This design was run with modified .lib files in place of the original ASAP7 PDK's. Gate delays, capacitances and power were changed (see the excerpt below), so these are not the results of the original ASAP7. The PDK's .lef, .gds and wire RC files are unchanged.

File: src/rtl/apb_pkg.sv
`default_nettype none
// ============================================================================
// Module      : apb_pkg
// Description : Shared definitions for the APB requester / identity-register
//               subsystem: bus widths, requester state encoding and the
//               slave register offsets.
// Revision    : 1.0 - initial release
// ============================================================================
package apb_pkg;

    // Bus widths (data and address are both fixed at 32 bits)
    localparam int C_DATA_W = 32;
    localparam int C_ADDR_W = 32;

    // Requester FSM state encoding
    localparam logic [1:0] C_ST_IDLE   = 2'd0;
    localparam logic [1:0] C_ST_SETUP  = 2'd1;
    localparam logic [1:0] C_ST_ACCESS = 2'd2;

    // Identity register byte offsets
    localparam logic [3:0] C_OFF_GROUP   = 4'h0;
    localparam logic [3:0] C_OFF_DATE    = 4'h4;
    localparam logic [3:0] C_OFF_SURNAME = 4'h8;
    localparam logic [3:0] C_OFF_NAME    = 4'hC;

    // The register window occupies only the lowest 16 bytes of the address map
    function automatic logic addr_in_window(input logic [C_ADDR_W-1:0] addr);
        return (addr[C_ADDR_W-1:4] == '0);
    endfunction

endpackage
`default_nettype wire

File: src/rtl/apb_id_regs.sv
`default_nettype none
// ============================================================================
// Module      : apb_id_regs
// Description : Zero-wait-state APB slave holding four 32-bit identity
//               registers (group number, date, surname, name). Read data is
//               combinational; writes commit on the edge closing ACCESS.
//               Optional macro APB_PSLVERR_EN adds an error response for
//               accesses outside the register window.
// Revision    : 1.0 - initial release
// ============================================================================
module apb_id_regs
    import apb_pkg::*;
(
    input  logic                clk,
    input  logic                rst,
    input  logic                psel,
    input  logic                penable,
    input  logic                pwrite,
    input  logic [C_ADDR_W-1:0] paddr,
    input  logic [C_DATA_W-1:0] pwdata,
    output logic [C_DATA_W-1:0] prdata,
    output logic                pready
`ifdef APB_PSLVERR_EN
    ,
    output logic                pslverr
`endif
);

    logic [C_DATA_W-1:0] r_group;
    logic [C_DATA_W-1:0] r_date;
    logic [C_DATA_W-1:0] r_surname;
    logic [C_DATA_W-1:0] r_name;

    logic       w_mapped;
    logic       w_wr_en;
    logic [1:0] w_sel;
    logic [1:0] w_unused_lsb;

    // Byte lanes within a word are not decoded
    assign w_unused_lsb = paddr[1:0];
    assign w_sel        = paddr[3:2];
    assign w_mapped     = addr_in_window(paddr);
    assign w_wr_en      = psel && penable && pwrite && w_mapped;

    // No wait states: the slave always completes in the first ACCESS cycle
    assign pready = psel && penable;

`ifdef APB_PSLVERR_EN
    // Flag any ACCESS cycle that falls outside the register window
    assign pslverr = psel && penable && !w_mapped;
`endif

    // Register file: full-word writes to the decoded register
    always_ff @(posedge clk) begin
        if (rst) begin
            r_group   <= '0;
            r_date    <= '0;
            r_surname <= '0;
            r_name    <= '0;
        end else if (w_wr_en) begin
            case (w_sel)
                C_OFF_GROUP[3:2]:   r_group   <= pwdata;
                C_OFF_DATE[3:2]:    r_date    <= pwdata;
                C_OFF_SURNAME[3:2]: r_surname <= pwdata;
                default:            r_name    <= pwdata;
            endcase
        end
    end

    // Read mux: addressed register during a selected read, zero otherwise
    always_comb begin
        prdata = '0;
        if (psel && !pwrite && w_mapped) begin
            case (w_sel)
                C_OFF_GROUP[3:2]:   prdata = r_group;
                C_OFF_DATE[3:2]:    prdata = r_date;
                C_OFF_SURNAME[3:2]: prdata = r_surname;
                default:            prdata = r_name;
            endcase
        end
    end

endmodule
`default_nettype wire

File: src/rtl/apb_master_slave.sv
`default_nettype none
// ============================================================================
// Module      : apb_master_slave
// Description : Free-running APB3 requester paired with the identity register
//               slave. The request port is sampled on every SETUP entry and
//               completed read data is returned on PRDATA_MASTER. Internal bus
//               signals are exported for observation.
//               Optional macro APB_PSLVERR_EN adds the PSLVERR output and
//               suppresses read capture on errored transfers.
// Revision    : 1.0 - initial release
// ============================================================================
module apb_master_slave
    import apb_pkg::*;
(
    input  logic                PCLK,
    input  logic                PRESET,
    input  logic                PWRITE_MASTER,
    input  logic [C_ADDR_W-1:0] PADDR_MASTER,
    input  logic [C_DATA_W-1:0] PWDATA_MASTER,
    output logic [C_DATA_W-1:0] PRDATA_MASTER,
    output logic                PSEL,
    output logic                PENABLE,
    output logic                PWRITE,
    output logic [C_ADDR_W-1:0] PADDR,
    output logic [C_DATA_W-1:0] PWDATA,
    output logic [C_DATA_W-1:0] PRDATA,
    output logic                PREADY
`ifdef APB_PSLVERR_EN
    ,
    output logic                PSLVERR
`endif
);

    logic [1:0]          r_state;
    logic [1:0]          w_next_state;
    logic                r_pwrite;
    logic [C_ADDR_W-1:0] r_paddr;
    logic [C_DATA_W-1:0] r_pwdata;
    logic [C_DATA_W-1:0] r_prdata_master;

    logic                w_psel;
    logic                w_penable;
    logic                w_pready;
    logic [C_DATA_W-1:0] w_prdata;
    logic                w_enter_setup;
    logic                w_read_done;
    logic                w_slverr;

    // Next-state logic: IDLE -> SETUP -> ACCESS -> (SETUP when ready)
    always_comb begin
        w_next_state = C_ST_IDLE;
        case (r_state)
            C_ST_IDLE:   w_next_state = C_ST_SETUP;
            C_ST_SETUP:  w_next_state = C_ST_ACCESS;
            C_ST_ACCESS: w_next_state = w_pready ? C_ST_SETUP : C_ST_ACCESS;
            default:     w_next_state = C_ST_IDLE;
        endcase
    end

    assign w_psel        = (r_state == C_ST_SETUP) || (r_state == C_ST_ACCESS);
    assign w_penable     = (r_state == C_ST_ACCESS);
    assign w_enter_setup = (w_next_state == C_ST_SETUP);

`ifdef APB_PSLVERR_EN
    assign PSLVERR = w_slverr;
`else
    assign w_slverr = 1'b0;
`endif

    // Errored reads leave the previously returned data in place
    assign w_read_done = w_penable && w_pready && !r_pwrite && !w_slverr;

    // State register
    always_ff @(posedge PCLK) begin
        if (PRESET) begin
            r_state <= C_ST_IDLE;
        end else begin
            r_state <= w_next_state;
        end
    end

    // Request capture on SETUP entry; held stable through ACCESS
    always_ff @(posedge PCLK) begin
        if (PRESET) begin
            r_pwrite <= 1'b0;
            r_paddr  <= '0;
            r_pwdata <= '0;
        end else if (w_enter_setup) begin
            r_pwrite <= PWRITE_MASTER;
            r_paddr  <= PADDR_MASTER;
            r_pwdata <= PWDATA_MASTER;
        end
    end

    // Read data return register, updated only when a read completes
    always_ff @(posedge PCLK) begin
        if (PRESET) begin
            r_prdata_master <= '0;
        end else if (w_read_done) begin
            r_prdata_master <= w_prdata;
        end
    end

    apb_id_regs u_id_regs (
        .clk     (PCLK),
        .rst     (PRESET),
        .psel    (w_psel),
        .penable (w_penable),
        .pwrite  (r_pwrite),
        .paddr   (r_paddr),
        .pwdata  (r_pwdata),
        .prdata  (w_prdata),
        .pready  (w_pready)
`ifdef APB_PSLVERR_EN
        ,
        .pslverr (w_slverr)
`endif
    );

    assign PRDATA_MASTER = r_prdata_master;
    assign PSEL          = w_psel;
    assign PENABLE       = w_penable;
    assign PWRITE        = r_pwrite;
    assign PADDR         = r_paddr;
    assign PWDATA        = r_pwdata;
    assign PRDATA        = w_prdata;
    assign PREADY        = w_pready;

endmodule
`default_nettype wire

File: config.mk
export PLATFORM = asap7
export DESIGN_NAME = apb_master_slave
export DESIGN_NICKNAME = d
export VERILOG_FILES = /design/src/rtl/apb_pkg.sv /design/src/rtl/apb_id_regs.sv /design/src/rtl/apb_master_slave.sv
export SDC_FILE = /design/constraint.sdc
export NUM_CORES = 1
export LEC_CHECK = 0
export BC_NLDM_LIB_FILES = /design/modified/asap7sc7p5t_AO_RVT_FF_nldm_211120.lib /design/modified/asap7sc7p5t_INVBUF_RVT_FF_nldm_220122.lib /design/modified/asap7sc7p5t_OA_RVT_FF_nldm_211120.lib /design/modified/asap7sc7p5t_SIMPLE_RVT_FF_nldm_211120.lib /design/modified/asap7sc7p5t_SEQ_RVT_FF_nldm_220123.lib
export BUFFER_PORTS_ARGS = -buffer_cell BUFx2_ASAP7_75t_R
export CAP_MARGIN = 25
export CORE_MARGIN = 1
export CORE_UTILIZATION = 55
export CORNER = BC
export CTS_BUF_LIST = BUFx4_ASAP7_75t_R
export DETAILED_ROUTE_END_ITERATION = 7
export PLACE_DENSITY = 0.79
export SKIP_CTS_REPAIR_TIMING = 1
export SYNTH_ARGS = -nofsm -noshare
export SYNTH_HDL_FRONTEND = slang
export SYNTH_SLANG_ARGS = --single-unit
File: constraint.sdc
# times in ps, capacitances in fF
create_clock -name PCLK -period 190 [get_ports PCLK]
set_input_delay 19 -clock PCLK [delete_from_list [all_inputs] [get_ports PCLK]]
set_output_delay 19 -clock PCLK [all_outputs]
set_load 0.5 [all_outputs]
File: asap7_excerpts/config.mk
# Excerpt of asap7/config.mk
# A value set with ?= is a default, which the design's own settings replace.
export DONT_USE_CELLS          = *x1p*_ASAP7* *xp*_ASAP7*
export DONT_USE_CELLS          += SDF* ICG*
export MIN_ROUTING_LAYER       ?= M2
export MIN_CLK_ROUTING_LAYER   ?= M4
export MAX_ROUTING_LAYER       ?= M7
File: asap7_excerpts/tech.lef
# Excerpt of asap7/lef/asap7_tech_1x_201209.lef
LAYER M2
  TYPE ROUTING ;
  DIRECTION HORIZONTAL ;
  WIDTH 0.018 ;
  PITCH 0.045 0.036 ;
END M2
LAYER M3
  TYPE ROUTING ;
  DIRECTION VERTICAL ;
  PITCH 0.036 ;
  WIDTH 0.018 ;
END M3
LAYER M4
  TYPE ROUTING ;
  DIRECTION HORIZONTAL ;
  PITCH 0.048 ;
  WIDTH 0.024 ;
END M4
LAYER M5
  TYPE ROUTING ;
  DIRECTION VERTICAL ;
  PITCH 0.048 ;
  WIDTH 0.024 ;
END M5
LAYER M6
  TYPE ROUTING ;
  DIRECTION HORIZONTAL ;
  PITCH 0.064 ;
  WIDTH 0.032 ;
END M6
LAYER M7
  TYPE ROUTING ;
  DIRECTION VERTICAL ;
  PITCH 0.064 ;
  WIDTH 0.032 ;
  TYPE ROUTING ;
  DIRECTION VERTICAL ;
END M7
# Excerpt of asap7/lef/asap7sc7p5t_28_R_1x_220121a.lef
SITE asap7sc7p5t
  CLASS CORE ;
  SIZE 0.054 BY 0.270 ;
END asap7sc7p5t
File: asap7_excerpts/setRC.tcl
# Excerpt of asap7/setRC.tcl
# kohm/um and fF/um, for estimates until the routed wires are extracted.
set_layer_rc -layer M2 -resistance 4.62311E-02 -capacitance 1.84542E-01
set_layer_rc -layer M3 -resistance 3.63251E-02 -capacitance 1.53955E-01
set_layer_rc -layer M4 -resistance 2.03083E-02 -capacitance 1.89434E-01
set_layer_rc -layer M5 -resistance 1.93005E-02 -capacitance 1.71593E-01
set_layer_rc -layer M6 -resistance 1.18619E-02 -capacitance 1.76146E-01
set_layer_rc -layer M7 -resistance 1.25311E-02 -capacitance 1.47030E-01
set_wire_rc -signal -resistance 3.23151E-02 -capacitance 1.73323E-01
set_wire_rc -clock -resistance 5.13971E-02 -capacitance 1.44549E-01
File: asap7_excerpts/modified/cells.lib
/* modified .lib: these are not the original PDK's values */
/* Excerpt of the modified library that the flow read. Cells: for some kinds of gate, the type with
   the most total area after synthesis (run 1). It also covers part of the worst setup path after
   layout (run 1). Some of that path's arcs have their delay table, with only the index points near
   the path's slews and loads. Of an arc's conditions, only those that set its delay on the path are
   kept. Further tables are examples, with their first few index points only. Units and nominal
   conditions, the same in each file, are given once. Everything else is left out. */
/* /design/modified/asap7sc7p5t_AO_RVT_FF_nldm_211120.lib (modified) */
library (asap7sc7p5t_AO_RVT_FF_nldm_211120) {
  delay_model : table_lookup;
  capacitive_load_unit (1,ff);
  leakage_power_unit : "1pW";
  time_unit : "1ps";
  voltage_unit : "1V";
  nom_voltage : 0.77;
  lu_table_template (delay_template_7x7_x1) {
    variable_1 : input_net_transition;
    variable_2 : total_output_net_capacitance;
  }
  cell (AO22x1_ASAP7_75t_R) {
    area : 0.13122;
    leakage_power () {
      value : 119.317;
    }
    pin (Y) {
      direction : output;
      function : "(A1 * A2) + (B1 * B2)";
      timing () {
        related_pin : "A1";
        timing_sense : positive_unate;
        timing_type : combinational;
        cell_rise (delay_template_7x7_x1) {
          index_1 ("5, 10");
          index_2 ("0.72, 1.44");
          values ( \
            "8.68368, 10.0723", \
            "9.22174, 10.6085" \
          );
        }
      }
    }
    pin (A1) {
      direction : input;
      capacitance : 0.589472;
    }
    pin (A2) {
      direction : input;
      capacitance : 0.640552;
    }
    pin (B1) {
      direction : input;
      capacitance : 0.62407;
    }
    pin (B2) {
      direction : input;
      capacitance : 0.661903;
    }
  }
}
/* /design/modified/asap7sc7p5t_INVBUF_RVT_FF_nldm_220122.lib (modified) */
library (asap7sc7p5t_INVBUF_RVT_FF_nldm_211120) {
  lu_table_template (delay_template_7x7_x1) {
    variable_1 : input_net_transition;
    variable_2 : total_output_net_capacitance;
  }
  cell (BUFx12f_ASAP7_75t_R) {
    area : 0.26244;
    pin (Y) {
      direction : output;
      function : "A";
      timing () {
        related_pin : "A";
        timing_sense : positive_unate;
        timing_type : combinational;
        cell_rise (delay_template_7x7_x1) {
          index_1 ("20, 40");
          index_2 ("5.76, 11.52, 23.04");
          values ( \
            "13.096, 14.6537, 17.331", \
            "15.9263, 17.5098, 20.2323" \
          );
        }
      }
    }
    pin (A) {
      direction : input;
      capacitance : 2.60175;
    }
  }
  cell (BUFx2_ASAP7_75t_R) {
    area : 0.0729;
    leakage_power () {
      value : 140.036;
    }
    pin (Y) {
      direction : output;
      function : "A";
    }
    pin (A) {
      direction : input;
      capacitance : 0.577042;
    }
  }
  cell (INVx1_ASAP7_75t_R) {
    area : 0.04374;
    leakage_power () {
      value : 55.4475;
    }
    pin (Y) {
      direction : output;
      function : "!A";
      timing () {
        related_pin : "A";
        timing_sense : negative_unate;
        timing_type : combinational;
        cell_rise (delay_template_7x7_x1) {
          index_1 ("5, 10, 20");
          index_2 ("0.72, 1.44");
          values ( \
            "3.86104, 5.32916", \
            "4.9598, 6.57931", \
            "6.51475, 8.66595" \
          );
        }
      }
    }
    pin (A) {
      direction : input;
      capacitance : 0.704227;
    }
  }
}
/* /design/modified/asap7sc7p5t_OA_RVT_FF_nldm_211120.lib (modified) */
library (asap7sc7p5t_OA_RVT_FF_nldm_211120) {
  lu_table_template (delay_template_7x7_x1) {
    variable_1 : input_net_transition;
    variable_2 : total_output_net_capacitance;
  }
  power_lut_template (power_template_7x7_x1) {
    variable_1 : input_transition_time;
    variable_2 : total_output_net_capacitance;
  }
  cell (OA211x2_ASAP7_75t_R) {
    area : 0.11664;
    pin (Y) {
      direction : output;
      function : "(A1 * B * C) + (A2 * B * C)";
      timing () {
        related_pin : "B";
        timing_sense : positive_unate;
        timing_type : combinational;
        when : "(A1 * A2 * C)";
        cell_fall (delay_template_7x7_x1) {
          index_1 ("5, 10");
          index_2 ("1.44, 2.88");
          values ( \
            "21.2238, 23.6133", \
            "22.5382, 24.925" \
          );
        }
      }
    }
    pin (A1) {
      direction : input;
      capacitance : 0.530343;
    }
    pin (A2) {
      direction : input;
      capacitance : 0.559011;
    }
    pin (B) {
      direction : input;
      capacitance : 0.428277;
    }
    pin (C) {
      direction : input;
      capacitance : 0.438316;
    }
  }
  cell (OA21x2_ASAP7_75t_R) {
    area : 0.10206;
    leakage_power () {
      value : 132.6;
    }
    pin (Y) {
      direction : output;
      function : "(A1 * B) + (A2 * B)";
      timing () {
        related_pin : "A2";
        timing_sense : positive_unate;
        timing_type : combinational;
        cell_fall (delay_template_7x7_x1) {
          index_1 ("5, 10");
          index_2 ("1.44, 2.88, 5.76");
          values ( \
            "14.0194, 16.0819, 19.5045", \
            "15.179, 17.1992, 20.6187" \
          );
        }
      }
      internal_power () {
        related_pin : "B";
        when : "(!A1 * A2)";
        rise_power (power_template_7x7_x1) {
          index_1 ("5, 10, 20");
          index_2 ("1.44, 2.88, 5.76");
          values ( \
            "0.156981, 0.164246, 0.172341", \
            "0.152715, 0.159498, 0.168024", \
            "0.149277, 0.15413, 0.15712" \
          );
        }
      }
    }
    pin (A1) {
      direction : input;
      capacitance : 0.60599;
    }
    pin (A2) {
      direction : input;
      capacitance : 0.63552;
    }
    pin (B) {
      direction : input;
      capacitance : 0.623595;
    }
  }
}
/* /design/modified/asap7sc7p5t_SIMPLE_RVT_FF_nldm_211120.lib (modified) */
library (asap7sc7p5t_SIMPLE_RVT_FF_nldm_250407) {
  lu_table_template (delay_template_7x7) {
    variable_1 : input_net_transition;
    variable_2 : total_output_net_capacitance;
  }
  power_lut_template (power_template_7x7) {
    variable_1 : input_transition_time;
    variable_2 : total_output_net_capacitance;
  }
  cell (AND2x2_ASAP7_75t_R) {
    area : 0.08748;
    cell_leakage_power : 138.912;
    leakage_power () {
      value : 138.912;
    }
    pin (Y) {
      direction : output;
      function : "(A * B)";
      timing () {
        related_pin : "B";
        timing_sense : positive_unate;
        timing_type : combinational;
        cell_fall (delay_template_7x7) {
          index_1 ("5, 10, 20");
          index_2 ("1.44, 2.88");
          values ( \
            "11.7007, 13.585", \
            "13.0801, 14.9645", \
            "15.7665, 17.6381" \
          );
        }
      }
    }
    pin (A) {
      direction : input;
      capacitance : 0.644701;
    }
    pin (B) {
      direction : input;
      capacitance : 0.657793;
    }
  }
  cell (NAND2x1_ASAP7_75t_R) {
    area : 0.08748;
    cell_leakage_power : 108.074;
    leakage_power () {
      value : 108.074;
    }
    pin (Y) {
      direction : output;
      function : "(!A) + (!B)";
      timing () {
        related_pin : "B";
        timing_sense : negative_unate;
        timing_type : combinational;
        cell_fall (delay_template_7x7) {
          index_1 ("10, 20, 40");
          index_2 ("0.72, 1.44, 2.88");
          values ( \
            "5.09597, 6.59842, 9.07445", \
            "6.17171, 8.16611, 11.3355", \
            "7.39136, 10.0679, 14.2602" \
          );
        }
      }
    }
    pin (A) {
      direction : input;
      capacitance : 1.56452;
    }
    pin (B) {
      direction : input;
      capacitance : 1.5668;
    }
  }
  cell (NOR2x1_ASAP7_75t_R) {
    area : 0.08748;
    cell_leakage_power : 46.7904;
    leakage_power () {
      value : 46.7904;
    }
    pin (Y) {
      direction : output;
      function : "(!A * !B)";
      timing () {
        related_pin : "A";
        timing_sense : negative_unate;
        timing_type : combinational;
        cell_rise (delay_template_7x7) {
          index_1 ("5, 10");
          index_2 ("0.72, 1.44");
          values ( \
            "7.2763, 9.30214", \
            "8.58328, 10.6738" \
          );
        }
      }
    }
    pin (A) {
      direction : input;
      capacitance : 1.03497;
    }
    pin (B) {
      direction : input;
      capacitance : 1.04898;
    }
  }
  cell (OR5x1_ASAP7_75t_R) {
    area : 0.11664;
    cell_leakage_power : 70.7871;
    leakage_power () {
      value : 70.7871;
    }
    pin (Y) {
      direction : output;
      function : "(A) + (B) + (C) + (D) + (E)";
      timing () {
        related_pin : "A";
        timing_sense : positive_unate;
        timing_type : combinational;
        cell_rise (delay_template_7x7) {
          index_1 ("5, 10");
          index_2 ("0.72, 1.44, 2.88");
          values ( \
            "7.63332, 8.99713, 11.472", \
            "8.60058, 9.96421, 12.4451" \
          );
        }
      }
      internal_power () {
        related_pin : "E";
        rise_power (power_template_7x7) {
          index_1 ("5, 10");
          index_2 ("0.72, 1.44");
          values ( \
            "0.254223, 0.261345", \
            "0.254995, 0.261699" \
          );
        }
      }
    }
    pin (A) {
      direction : input;
      capacitance : 0.590034;
    }
    pin (B) {
      direction : input;
      capacitance : 0.543377;
    }
    pin (C) {
      direction : input;
      capacitance : 0.541293;
    }
    pin (D) {
      direction : input;
      capacitance : 0.541715;
    }
    pin (E) {
      direction : input;
      capacitance : 0.584115;
    }
  }
  cell (XOR2x2_ASAP7_75t_R) {
    area : 0.16038;
    cell_leakage_power : 271.278;
    leakage_power () {
      value : 271.278;
    }
    pin (Y) {
      direction : output;
      function : "(A * !B) + (!A * B)";
      timing () {
        related_pin : "A";
        timing_sense : non_unate;
        timing_type : combinational;
        cell_rise (delay_template_7x7) {
          index_1 ("5, 10, 20");
          index_2 ("1.44, 2.88");
          values ( \
            "17.3685, 19.3123", \
            "18.4717, 20.4187", \
            "20.3905, 22.339" \
          );
        }
      }
    }
    pin (A) {
      direction : input;
      capacitance : 1.29457;
    }
    pin (B) {
      direction : input;
      capacitance : 1.40626;
    }
  }
}
/* /design/modified/asap7sc7p5t_SEQ_RVT_FF_nldm_220123.lib (modified) */
library (asap7sc7p5t_SEQ_RVT_FF_nldm_220123) {
  lu_table_template (delay_template_7x7) {
    variable_1 : input_net_transition;
    variable_2 : total_output_net_capacitance;
  }
  power_lut_template (passive_power_template_7x1) {
    variable_1 : input_transition_time;
  }
  cell (DFFHQNx1_ASAP7_75t_R) {
    area : 0.2916;
    leakage_power () {
      value : 179.331;
    }
    pin (QN) {
      direction : output;
      function : "IQN";
    }
    pin (CLK) {
      direction : input;
      capacitance : 0.704713;
      internal_power () {
        when : "(!D * !QN)";
        fall_power (passive_power_template_7x1) {
          index_1 ("5, 10, 20");
          values ( \
            "0.832129, 0.825412, 0.819434" \
          );
        }
      }
    }
    pin (D) {
      direction : input;
      capacitance : 0.838823;
    }
    ff (IQN,IQNN) {
      clocked_on : "CLK";
      next_state : "!D";
    }
  }
  cell (DFFHQNx3_ASAP7_75t_R) {
    area : 0.32076;
    pin (QN) {
      direction : output;
      function : "IQN";
      timing () {
        related_pin : "CLK";
        timing_sense : non_unate;
        timing_type : rising_edge;
        cell_rise (delay_template_7x7) {
          index_1 ("5, 10, 20");
          index_2 ("5.76, 11.52");
          values ( \
            "41.3055, 47.7239", \
            "42.5498, 48.9508", \
            "44.5896, 51.0036" \
          );
        }
      }
    }
    pin (CLK) {
      direction : input;
      capacitance : 0.704935;
    }
    pin (D) {
      direction : input;
      capacitance : 0.839215;
    }
    ff (IQN,IQNN) {
      clocked_on : "CLK";
      next_state : "!D";
    }
  }
}
(results with the modified .lib)
Word-level counts from Yosys, hierarchy flattened:

Index checks and enable logic that the tools add are counted.

* equal/unequal tests: 5
* mux-type cells: 4
* bitwise operators: 1
* reduce and logical (&&, ||, !) cells: 17

Operators with widths (number)
* 32-bit case mux with 3 select lines: 1
* 32-bit two-way mux: 1
* 28-bit logical NOT: 1
* 2-bit AND reduction: 4
* 1-bit logical AND: 7
* 2-bit by 1-bit == test with 1-bit output, second input constant: 3
* 2-bit case mux with 3 select lines: 1
* 2-bit == test, second input constant: 2
* 2-bit logical NOT: 2
* 3-bit OR reduction: 1
* 2-bit two-way mux: 1
* 1-bit logical NOT: 1
* 1-bit logical OR: 1
* 1-bit NOT: 1

* flip-flop bits (word level): 227
* input port bits: 67
* output and inout bits: 132
* logic and storage cells: 36

Logic depth before layout (Yosys ltp):

Gate-level depths: netlist (run 1).

* word-level depth: 6
* gate-level depth with buffers: 7
* gate-level depth less buffers: 4

By module:

From an unflattened synthesis (run 1), not the netlist that was laid out.

* cells, all modules: 1389
* area total of the unflattened synthesis: 178.255 µm²

Modules (own cells, without submodules)
* apb_id_regs: instances 1, cells an instance 910, area each 115.940 µm², sequential area each 37.325 µm²
* apb_master_slave: instances 1, cells an instance 479, area each 62.315 µm², sequential area each 28.868 µm²

Least setup slack after synthesis (run 1):

Ideal clock, no wire load.

* kind: register -> output
* start point: register r_paddr[16] (netlist: PADDR[16])
* end point: output port PRDATA[0]
* arrival time: 134.5 ps
* required time: 171.0 ps
* slack: 36.5 ps
* cell stages (with the launch flop): 6
* path buffers: 1
* cell sequence: DFFHQNx1 AND4x1 AND2x2 AND3x1 BUFx2 AND2x2

* cells in the longest elaborated chain, start to end: 3

RTL lines
* start: declaration: line apb_master_slave.sv:37 `logic [C_ADDR_W-1:0] r_paddr;`
* start signal: assignment: line apb_master_slave.sv:86 `r_paddr <= '0;`
* start signal: assignment: line apb_master_slave.sv:90 `r_paddr <= PADDR_MASTER;`
* 28-bit logical NOT: line apb_pkg.sv:28 `return (addr[C_ADDR_W-1:4] == '0);`
* 1-bit logical AND: line apb_id_regs.sv:73 `if (psel && !pwrite && w_mapped) begin`
* 32-bit two-way mux: line apb_id_regs.sv:73
* end: declaration: line apb_master_slave.sv:26 `output logic [C_DATA_W-1:0] PRDATA,`

Every way passes these cells.

Final worst setup path (run 1):

* start point: register r_paddr[3] (netlist: PADDR[3])
* end point: output port PRDATA[5]

* cells in the longest elaborated chain, start to end: 3
* elaborated cells between the ends (all ways): 5
* those cells by class: eq/ne (2); mux (2); reduce/logical (1)

RTL lines
* 2-bit == test, or another cell as far along: line apb_id_regs.sv:74 `case (w_sel)`
* 32-bit case mux with 3 select lines *: line apb_id_regs.sv:74
* 32-bit two-way mux *: line apb_id_regs.sv:73

Mark *: on every way between the ends. The rest lies on a longest branch, timed or not.

Cells and area after synthesis (run 1), for the excerpt's cell types:

Cells by type
* DFFHQNx1: number 227, total area 66.193 µm²
* OA21x2: number 160, total area 16.330 µm²
* OR5x1: number 132, total area 15.396 µm²
* OA211x2: number 129, total area 15.047 µm²
* NOR2x1: number 160, total area 13.997 µm²
* NAND2x1: number 131, total area 11.460 µm²
* BUFx2: number 122, total area 8.894 µm²
* INVx1: number 163, total area 7.130 µm²
* AO22x1: number 32, total area 4.199 µm²
* AND2x2: number 37, total area 3.237 µm²
* XOR2x2: number 1, total area 0.160 µm²
* types not in the excerpt (11): number 40, total area 5.613 µm²
* all cells: number 1334, total area 167.655 µm²

Slew, load and delay along the final worst setup path (run 1):

Extracted parasitics: loads include the wires, and delays are computed at the effective capacitance, not at the whole load.

* kind: register -> output
* clock arrival at the launching flip-flop: 58.5 ps

Arcs
* DFFHQNx3: arc CLK->QN, edges rise->rise, input wire delay 0.0 ps, input slew 11.8 ps, fanout 6, output load 9.04 fF, cell delay 45.9 ps
* BUFx12f: arc A->Y, edges rise->rise, input wire delay 1.4 ps, input slew 28.7 ps, fanout 10, output load 14.20 fF, cell delay 14.5 ps
* BUFx6f: arc A->Y, edges rise->rise, input wire delay 4.6 ps, input slew 18.3 ps, fanout 12, output load 14.05 fF, cell delay 15.6 ps
* NAND2x1: arc B->Y, edges rise->fall, input wire delay 3.6 ps, input slew 19.3 ps, fanout 1, output load 0.63 fF, cell delay 5.8 ps
* OA211x2: arc B->Y, edges fall->fall, input wire delay 0.1 ps, input slew 7.2 ps, fanout 1, output load 0.91 fF, cell delay 20.9 ps
* OA21x2: arc A2->Y, edges fall->fall, input wire delay 0.1 ps, input slew 8.3 ps, fanout 2, output load 2.59 fF, cell delay 16.2 ps
* AND2x2: arc B->Y, edges fall->fall, input wire delay 0.5 ps, input slew 9.6 ps, fanout 1, output load 0.85 fF, cell delay 12.2 ps
* BUFx2: arc A->Y, edges fall->fall, input wire delay 0.1 ps, input slew 5.2 ps, fanout 1, output load 0.81 fF, cell delay 10.3 ps

* arrival time: 210.5 ps
* required time: 171.0 ps
* slack: -39.5 ps

(results with the modified .lib)
==> results of run 1 <==
-- cell type report --
class | instances | area [µm²]
inverters | 164 | 7.22
clock buffers | 49 | 5.00
clock inverters | 21 | 0.977
repair buffers | 497 | 41.4
flip-flops and latches | 227 | 66.3
fillers | 1350 | 92.0
multi-input cells | 801 | 83.9
well taps | 128 | 3.73
-- synthesized netlist by cell type --
| cell | instances |
|---|---|
| AO22x1 | 32 |
| AND3x1 | 2 |
| OR5x1 | 132 |
| INVx1 | 163 |
| AND4x2 | 3 |
| BUFx3 | 7 |
| AND5x2 | 5 |
| AND3x4 | 1 |
| NAND3x1 | 1 |
| AND4x1 | 6 |
| NOR2x1 | 160 |
| INVx2 | 1 |
| DFFHQNx1 | 227 |
| BUFx4f | 1 |
| OA211x2 | 129 |
| BUFx6f | 12 |
| NAND2x1 | 131 |
| XOR2x2 | 1 |
| AOI21x1 | 1 |
| AND2x2 | 37 |
| OA21x2 | 160 |
| BUFx2 | 122 |
-- worst max-delay path, delay by kind of cell (launching register included) --
family,cells,cell delay (ps)
flip-flops,1,46
buffers and inverters,3,41
AO/OA/AOI/OAI,2,37
AND/OR/NAND/NOR,2,18
-- metal layers --
layer / up-vias / wire [µm] / global-route usage
M7: - / 0 / 0
M6: 0 / 0 / 0
M5: 0 / 132 / 0.0287
M4: 165 / 567 / 0.0403
M3: 1200 / 2230 / 0.216
M2: 7549 / 1500 / 0.266
M1: 5438 / - / -
-- logic make-up after synthesis --
group | share of synthesized area
AOI/OAI and AO/OA | 0.213
xor gates and xnor gates | 0.000957
buffers and inverters | 0.111
DFF | 0.395
and+or+nand+nor | 0.281
-- power groups by stage --
stage | Combinational [mW] | Clock [mW] | Sequential [mW]
2_1_floorplan | 0.361 | 0 | 2.22
6_report | 0.631 | 1.27 | 2.16
3_5_place_dp | 0.468 | 0 | 2.23
4_1_cts | 0.469 | 1.25 | 2.17
3_3_place_gp | 0.465 | 0 | 2.23
5_1_grt | 0.652 | 1.33 | 2.16
-- per-stage QoR --
step / util / instance area [µm²] / hold WS [ps] / TNS, ps / instances
5_1_grt: 0.694 / 208 / 3.55 / -1281 / 1887
6_report: 0.694 / 208 / 5.45 / -1145 / 1887
3_5_place_dp: 0.607 / 182 / 31.4 / 0 / 1576
4_1_cts: 0.627 / 188 / -24.0 / -1499 / 1646
3_3_place_gp: 0.607 / 182 / 31.5 / 0 / 1576
2_1_floorplan: - / 168 / 28.5 / 0 / 1334
-- worst paths after layout --
path,slack (ps),startpoint,end
worst min-delay path,5,PRESET,u_id_regs.r_group[7]
worst max-delay path,-40,PADDR[3],PRDATA[5]
worst min register to register,32,PRDATA_MASTER[29],PRDATA_MASTER[29]
worst max register to register,1,PADDR[22],u_id_regs.r_surname[31]
-- registers in the layout, indices dropped and copies added (netlist names) --
signal and cells:
PADDR 32, PRDATA_MASTER 32, PWDATA 32, u_id_regs.r_date 32, u_id_regs.r_group 32, u_id_regs.r_name 32
u_id_regs.r_surname 32, r_state 2, PWRITE 1
==> flow_metrics.py, run 1 <==
metrics = {
    "run_status": {
        "status": "finished, violations left",
        "violations": "negative setup slack",
    },
    "finish": {
        "drive_gt1_frac": 0.513,
        "layout.nets": 1805,
        "antennaDiodeCount": 0,
        "syn2layout_area_growth_pct": 24.3,
        "final_common_cell": "BUFx2",
        "most-common-layout-cells": "BUFx2 (393), DFFHQNx1 (224), INVx1 (181), OA21x2 (160), NOR2x1 (160)",
    },
    "synth": {
        "syn_area_per_cell_um2": 0.126,
        "yosysWarningCount": 1,
        "seq_area_frac_synth": 0.395,
        "synth_area_um2": 168,
        "yosys_register_bits": 227,
        "yosysTopAreaCell": "DFFHQNx1",
        "netlist-cell-type-count": 22,
        "synthTopCellsByArea": "DFFHQNx1 (39%), OA21x2 (9.7%), OR5x1 (9.2%)",
        "syn_nets": 1401,
        "synth_top_area_frac": 0.395,
        "synth_cells": 1334,
    },
    "hold_path": {
        "hold-path-cell-count": 4,
        "hp-class": "in2reg",
    },
    "clock_network": {
        "cts_tree": "built",
        "clkTransAtPathRegs_ps": 12,
        "numCtsBuffers": 47,
        "cts_max_level": 2,
        "clk_latency_ps": 59,
        "cts_root_buffer": "BUFx4",
        "cts_buffer_depth": 3,
        "cts.sinks": 227,
    },
    "pwr": {
        "p_sw_mw": 1.25,
        "pwr-share-comb": 0.155,
        "pwr-share-clk": 0.312,
        "netSwitchingFraction": 0.307,
        "p_seq_frac": 0.532,
        "power.density_mw_per_mm2": 19500,
        "p_int_mw": 2.82,
        "p_leak_nw": 186,
        "ir_worst_vdd_v": 0.00550,
        "power.total_mw": 4.06,
    },
    "place": {
        "numPortBuffers": 198,
        "dp_slack_ps": 12.7,
        "place.gp.congestion": 0.563,
        "dp_hpwl_um": 2480,
    },
    "floorplan": {
        "fp.dieArea_um2": 379,
        "initial_core_util": 0.558,
        "die_y_um": 19.5,
        "io-pin-count": 199,
        "core_area_um2": 300,
        "rows": 64,
        "die_w_um": 19.5,
    },
    "worst_setup_path": {
        "worstSetupStartpointType": "flop",
        "cp.required_ps": 171,
        "crit_arrival_ps": 211,
        "cpPeakStageDelay_ps": 46,
        "path_max_fanout": 12,
        "reg2reg_depth": 6,
        "endpoint_kind": "output pin",
        "slowest_stage": "DFFHQNx3",
        "path_cells": "BUFx12f, BUFx6f, NAND2x1, OA211x2, OA21x2, AND2x2, BUFx2",
        "crit_type": "reg2out",
    },
    "flow_run": {
        "maxCapViolations": 0,
    },
    "timing": {
        "final_max_slew_viol_count": 0,
        "fin_skew_ps": 5.75,
        "worst_slack_ps": -39.5,
        "finalCritPeriodShare": 1.21,
        "max_freq_mhz": 4360,
        "setup_violations": 32,
        "hold_viol": 0,
        "worstMarginPinSlew_ps": 253,
        "fin_crit_ps": 230,
        "rsz0062_at_grt": "yes",
        "relSlewSlack": 0.210,
    },
    "routing": {
        "drcViolationCount": 0,
        "drt_pass1_iterations": 4,
        "drt_wl_total_um": 4430,
        "drt-initial-drc-count": 338,
        "routedWlPerCell_um": 2.35,
        "viasPerCell": 7.61,
        "vias": 14400,
        "postRouteAntennaNets": 0,
    },
    "global_route": {
        "grt_overflow": 0,
        "grt_pass1_vias": 11500,
        "grt_use_total": 0.113,
        "grt_first_pass_wirelength_um": 5660,
        "grt_max_degree": 82,
    },
}
Note: power is estimated with default switching activity, not from simulation.
==> run 2: changes to the inputs <==
--- a/config.mk
+++ b/config.mk
@@ -11,9 +11,9 @@
 export CORE_MARGIN = 1
 export CORE_UTILIZATION = 55
 export CORNER = BC
-export CTS_BUF_LIST = BUFx4_ASAP7_75t_R
 export DETAILED_ROUTE_END_ITERATION = 7
-export PLACE_DENSITY = 0.79
+export MAX_ROUTING_LAYER = M5
+export PLACE_DENSITY_LB_ADDON = 0.08
 export SKIP_CTS_REPAIR_TIMING = 1
 export SYNTH_ARGS = -nofsm -noshare
 export SYNTH_HDL_FRONTEND = slang
(results with the modified .lib)
==> flow_metrics.py, run 2 (synthesis results as in run 1) <==
metrics = {
    "worst_setup_path": {
        "cp_top_family": "simple AND/OR/NAND/NOR gates",
        "path_max_fanout": 8,
        "slowest_stage": "DFFHQNx1",
        "path_cells": "AND4x2, AND3x4, BUFx12f, OA21x2, AND2x2, BUFx3",
        "critPathBufInv": 2,
        "cp.required_ps": 171,
        "cpPeakStageDelay_ps": 37,
        "endpoint_kind": "output pin",
        "crit_type": "reg2out",
        "crit_arrival_ps": 211,
        "worstSetupStartpointType": "flop",
    },
    "global_route": {
        "grt_overflow": 0,
        "grt_pass1_vias": 11300,
        "grt_use_total": 0.153,
        "grt_first_pass_wirelength_um": 5870,
        "grt_max_degree": 53,
    },
    "pwr": {
        "pwr-share-clk": 0.325,
        "p_seq_frac": 0.518,
        "pwr-share-comb": 0.157,
        "p_sw_mw": 1.27,
        "power.density_mw_per_mm2": 19600,
        "p_leak_nw": 193,
        "power.total_mw": 4.18,
        "p_int_mw": 2.91,
        "ir_worst_vdd_v": 0.00700,
        "netSwitchingFraction": 0.304,
    },
    "finish": {
        "antennaDiodeCount": 0,
        "layout.nets": 1826,
        "nFillCells": 1452,
        "seq_area_um2": 66.2,
        "final_common_cell": "BUFx2",
        "syn2layout_area_growth_pct": 27.0,
        "most-common-layout-cells": "BUFx2 (397), DFFHQNx1 (225), INVx1 (172), OA21x2 (160), NOR2x1 (160)",
        "drive_gt1_frac": 0.524,
        "multi_input_area_um2": 83.9,
    },
    "routing": {
        "drt_pass1_iterations": 4,
        "routedWlPerCell_um": 2.37,
        "drt_wl_total_um": 4520,
        "drt-initial-drc-count": 313,
        "drcViolationCount": 0,
        "viasPerCell": 7.45,
        "postRouteAntennaNets": 0,
        "vias": 14200,
    },
    "floorplan": {
        "io-pin-count": 199,
        "die_y_um": 19.5,
        "die_w_um": 19.5,
        "core_area_um2": 300,
        "rows": 64,
        "initial_core_util": 0.558,
        "fp.dieArea_um2": 379,
    },
    "timing": {
        "setup_violations": 32,
        "hold_viol": 0,
        "worstMarginPinSlew_ps": 87.1,
        "rsz0062_at_grt": "yes",
        "worst_slack_ps": -40.2,
        "relSlewSlack": 0.728,
        "fin_skew_ps": 6.19,
        "finalHoldWorstSlack_ps": 3.19,
        "max_freq_mhz": 4340,
        "finalCritPeriodShare": 1.21,
        "final_max_slew_viol_count": 0,
        "fin_crit_ps": 230,
    },
    "clock_network": {
        "cts_buffer_depth": 3,
        "clk_latency_ps": 63,
        "cts_max_level": 1,
        "cts_root_buffer": "BUFx4",
        "numCtsBuffers": 31,
        "clkTransAtPathRegs_ps": 14,
        "cts_tree": "built",
        "cts.sinks": 227,
    },
    "place": {
        "place.gp.congestion": 0.602,
        "numPortBuffers": 198,
        "dp_hpwl_um": 2470,
    },
    "flow_run": {
        "maxCapViolations": 0,
    },
    "run_status": {
        "status": "finished, violations left",
        "violations": "negative setup slack",
    },
    "hold_path": {
        "hp-class": "in2reg",
    },
}
-- run 2: cell types whose count changed in the layout (fill, tap and decap cells not counted), moves of 4 or more --
| cell | before | now |
|---|---|---|
| BUFx3 | 68 | 95 |
| BUFx6f | 24 | 29 |
| BUFx4 | 50 | 3 |
| INVx2 | 2 | 12 |
| BUFx8 | 0 | 30 |
| BUFx2 | 393 | 397 |
| INVx1 | 181 | 172 |
| BUFx16f | 2 | 6 |
-- run 2: cell type report --
| type | instances | share of cell area |
|---|---|---|
| clock inverter | 22 | 0.00651 |
| clock buffer | 31 | 0.0244 |
| inverter | 164 | 0.0340 |
| multi-input combinational | 801 | 0.394 |
| sequential | 227 | 0.311 |
| tap | 128 | 0.0175 |
| timing repair buffer | 534 | 0.212 |
-- run 2: metrics by stage --
| step | cells | setup slack, ps | util | cell area, µm² | TNS (ps) |
|---|---|---|---|---|---|
| 2_1_floorplan | 1334 | 36.5 | - | 168 | 0 |
| 3_3_place_gp | 1568 | 14.0 | 0.603 | 181 | 0 |
| 3_5_place_dp | 1568 | 12.5 | 0.603 | 181 | 0 |
| 4_1_cts | 1621 | -53.8 | 0.625 | 188 | -1690 |
| 5_1_grt | 1907 | -45.5 | 0.709 | 213 | -1394 |
| 6_report | 1907 | -40.2 | 0.709 | 213 | -1200 |
-- run 2: path summary, 6_finish.rpt --
check | startpoint | endpoint | slack (ps) | cells after the start
setup / recovery | PADDR[23] | PRDATA[8] | -40 | 6
hold / removal | PADDR_MASTER[27] | PADDR[27] | 3 | 5
setup reg to reg | PADDR[23] | u_id_regs.r_date[19] | 4 | 6
hold reg to reg | PRDATA_MASTER[21] | PRDATA_MASTER[21] | 32 | 2
-- run 2: layer usage --
metal | vias up | global-route usage | wire, µm
M1 | 5479 | - | -
M2 | 7627 | 0.292 | 1700
M3 | 954 | 0.225 | 2220
M4 | 148 | 0.0320 | 479
M5 | 0 | 0.0250 | 114
M6 | 0 | - | 0
M7 | - | - | 0
-- run 2: worst min-delay path, cell delays in order --
cell	delay, ps
BUFx2	9
BUFx2	10
BUFx2	10
OA211x2	17
BUFx2	11
-- run 2: power groups by stage --
stage	sequential (mW)	clock, mW	combinational [mW]
floorplan	2.22	0	0.361
global placement	2.23	0	0.462
detailed placement	2.23	0	0.463
CTS	2.17	1.35	0.464
global route	2.17	1.42	0.680
finish	2.17	1.36	0.655
==> run 3: changes to the inputs <==
--- a/config.mk
+++ b/config.mk
@@ -5,6 +5,7 @@
 export SDC_FILE = /design/constraint.sdc
 export NUM_CORES = 1
 export LEC_CHECK = 0
+export ABC_AREA = 1
 export BC_NLDM_LIB_FILES = /design/modified/asap7sc7p5t_AO_RVT_FF_nldm_211120.lib /design/modified/asap7sc7p5t_INVBUF_RVT_FF_nldm_220122.lib /design/modified/asap7sc7p5t_OA_RVT_FF_nldm_211120.lib /design/modified/asap7sc7p5t_SIMPLE_RVT_FF_nldm_211120.lib /design/modified/asap7sc7p5t_SEQ_RVT_FF_nldm_220123.lib
 export BUFFER_PORTS_ARGS = -buffer_cell BUFx2_ASAP7_75t_R
 export CAP_MARGIN = 25
(results with the modified .lib)
==> flow_metrics.py, run 3 <==
metrics = {
    "synth": {
        "yosysMostFrequentCell": "DFFHQNx1",
        "yosysWarningCount": 1,
        "synth_cells": 1283,
        "yosys_register_bits": 227,
        "syn_area_per_cell_um2": 0.144,
        "syn_nets": 1350,
        "synth_top_area_frac": 0.359,
        "yosysTopAreaCell": "DFFHQNx1",
        "synth_area_um2": 184,
        "synthTopCellsByArea": "DFFHQNx1 (36%), AO31x2 (16%), AOI21x1 (10%)",
        "synth_ff_type": "DFFHQNx1",
        "seq_area_frac_synth": 0.359,
        "netlist-cell-type-count": 22,
        "ys_async_sr_fraction": 0,
        "ys_top_cells_by_count": "DFFHQNx1 (227), AOI21x1 (160), BUFx2 (146), INVx1 (132), OA21x2 (130)",
    },
    "floorplan": {
        "die_w_um": 20.3,
        "core_area_um2": 330,
        "rows": 67,
        "initial_core_util": 0.558,
        "fp.dieArea_um2": 412,
        "io-pin-count": 199,
        "die_y_um": 20.3,
    },
    "finish": {
        "nFillCells": 1618,
        "antennaDiodeCount": 0,
        "most-common-layout-cells": "BUFx2 (376), DFFHQNx1 (225), AOI21x1 (160), INVx1 (146), OA21x2 (130)",
        "final_common_cell": "BUFx2",
        "layout.nets": 1718,
        "fin_cells": 1803,
        "seq_area_um2": 66.2,
        "syn2layout_area_growth_pct": 22.3,
        "multi_input_area_um2": 99.5,
        "drive_gt1_frac": 0.492,
    },
    "pwr": {
        "p_leak_nw": 195,
        "power.density_mw_per_mm2": 19000,
        "ir_worst_vdd_v": 0.00617,
    },
    "routing": {
        "vias": 14500,
        "viasPerCell": 8.01,
        "postRouteAntennaNets": 0,
        "wl_m2_um": 1740,
        "drcViolationCount": 0,
        "drt-initial-drc-count": 260,
        "drt_wl_total_um": 4720,
        "wl_m3_um": 2400,
        "wl_m4_um": 410,
        "routedWlPerCell_um": 2.62,
        "drt_pass1_iterations": 4,
    },
    "place": {
        "dp.cells": 1517,
        "place.gp.congestion": 0.616,
        "numPortBuffers": 198,
        "dp_hpwl_um": 2840,
    },
    "worst_setup_path": {
        "endpoint_kind": "output pin",
        "path_cells": "BUFx3, NOR2x2, INVx5, BUFx12f, OAI22x1, NOR2x1, OR4x1, INVx1, BUFx2",
        "cp_top_family": "buffers and inverters",
        "r2r_start": "PADDR[15]",
        "slowest_stage": "DFFHQNx2",
        "crit_path_end": "PRDATA[7]",
        "crit_arrival_ps": 215,
        "worstSetupStartpointType": "flop",
        "cp.depth": 9,
        "crit_type": "reg2out",
        "cpPeakStageDelay_ps": 39,
        "cp-startpoint": "PADDR[3]",
        "path_max_fanout": 15,
        "cp.required_ps": 171,
        "critPathBufInv": 5,
        "r2r_setup_slack_ps": -0.8,
        "reg2reg_to": "u_id_regs.r_surname[19]",
        "reg2reg_depth": 6,
    },
    "timing": {
        "finalCritPeriodShare": 1.23,
        "hold_viol": 0,
        "finalHoldWorstSlack_ps": 2.75,
        "rsz0062_at_grt": "yes",
        "max_freq_mhz": 4280,
        "fin_crit_ps": 234,
        "fin_skew_ps": 4.68,
        "final_max_slew_viol_count": 0,
        "relSlewSlack": 0.469,
        "setup_violations": 35,
        "worstMarginPinSlew_ps": 170,
        "worst_slack_ps": -43.9,
    },
    "clock_network": {
        "cts_max_level": 2,
        "clkTransAtPathRegs_ps": 10,
        "clk_latency_ps": 57,
        "numCtsBuffers": 34,
        "cts_tree": "built",
        "cts.sinks": 227,
        "cts_buffer_depth": 3,
        "cts_root_buffer": "BUFx4",
    },
    "flow_run": {
        "maxCapViolations": 0,
    },
    "global_route": {
        "grt_first_pass_wirelength_um": 6780,
        "grt_overflow": 0,
        "grt_use_total": 0.166,
        "grt_pass1_vias": 12500,
        "grt_max_degree": 129,
    },
    "run_status": {
        "status": "finished, violations left",
        "violations": "negative setup slack",
    },
    "hold_path": {
        "hp-class": "in2reg",
        "hold-path-cell-count": 5,
    },
}
==> run 3: kinds of logic after synthesis <==
family	share of synthesized area
flip-flops	0.359
AO/OA/AOI/OAI	0.402
AND/OR/NAND/NOR	0.138
buffers and inverters	0.101
==> run 3: report_power, final <==
part	internal, mW	switching, mW	leakage (nW)
Combinational	0.250	0.424	142
Sequential	2.14	0.0631	44.2
Clock	0.593	0.816	8.98
==> run 3: how the worst min path moves through the flow <==
| stage | end | start |
|---|---|---|
| floorplan | PADDR[0] | PADDR_MASTER[0] |
| global route | PWDATA[3] | PWDATA_MASTER[3] |
| CTS | PWDATA[7] | PWDATA_MASTER[7] |
| global placement | PRDATA_MASTER[3] | PRDATA_MASTER[3] |
| detailed placement | PRDATA_MASTER[5] | PRDATA_MASTER[5] |
| finish | PADDR[17] | PADDR_MASTER[17] |
==> run 3: layout make-up <==
type | instances | area share
clock buffers | 37 | 0.0271
clock inverters | 17 | 0.00343
inverters | 139 | 0.0284
multi-input cells | 753 | 0.442
flip-flops and latches | 227 | 0.294
well taps | 134 | 0.0173
repair buffers | 496 | 0.188
==> run 3: worst reg2reg max path: stages, from the launching register on <==
cell and delay (ps):
DFFHQNx1 33, NAND2x1 6, OR2x2 10, OR3x1 19, BUFx24 21, OR5x1 84, AOI21x1 6
==> run 3: metal layers <==
metal | part of all wire | vias to the layer above | GRT usage
M4 | 0.087 | 199 | 0.0273
M7 | 0 | - | -
M3 | 0.51 | 954 | 0.264
M2 | 0.37 | 7828 | 0.295
M1 | - | 5470 | -
M6 | 0 | 0 | -
M5 | 0.035 | 0 | 0.0315
==> run 3: through the flow <==
step | power (mW) | TNS (ps) | util | cell area [µm²] | worst slack, ps
after global placement | 2.81 | 0 | 0.603 | 199 | 10.3
after floorplan | 2.67 | 0 | - | 184 | 32.7
after detailed placement | 2.81 | 0 | 0.603 | 199 | 9.13
final | 4.28 | -1217 | 0.682 | 225 | -43.9
after CTS | 4.17 | -1512 | 0.624 | 206 | -52.6
after global routing | 4.37 | -1446 | 0.682 | 225 | -50.3
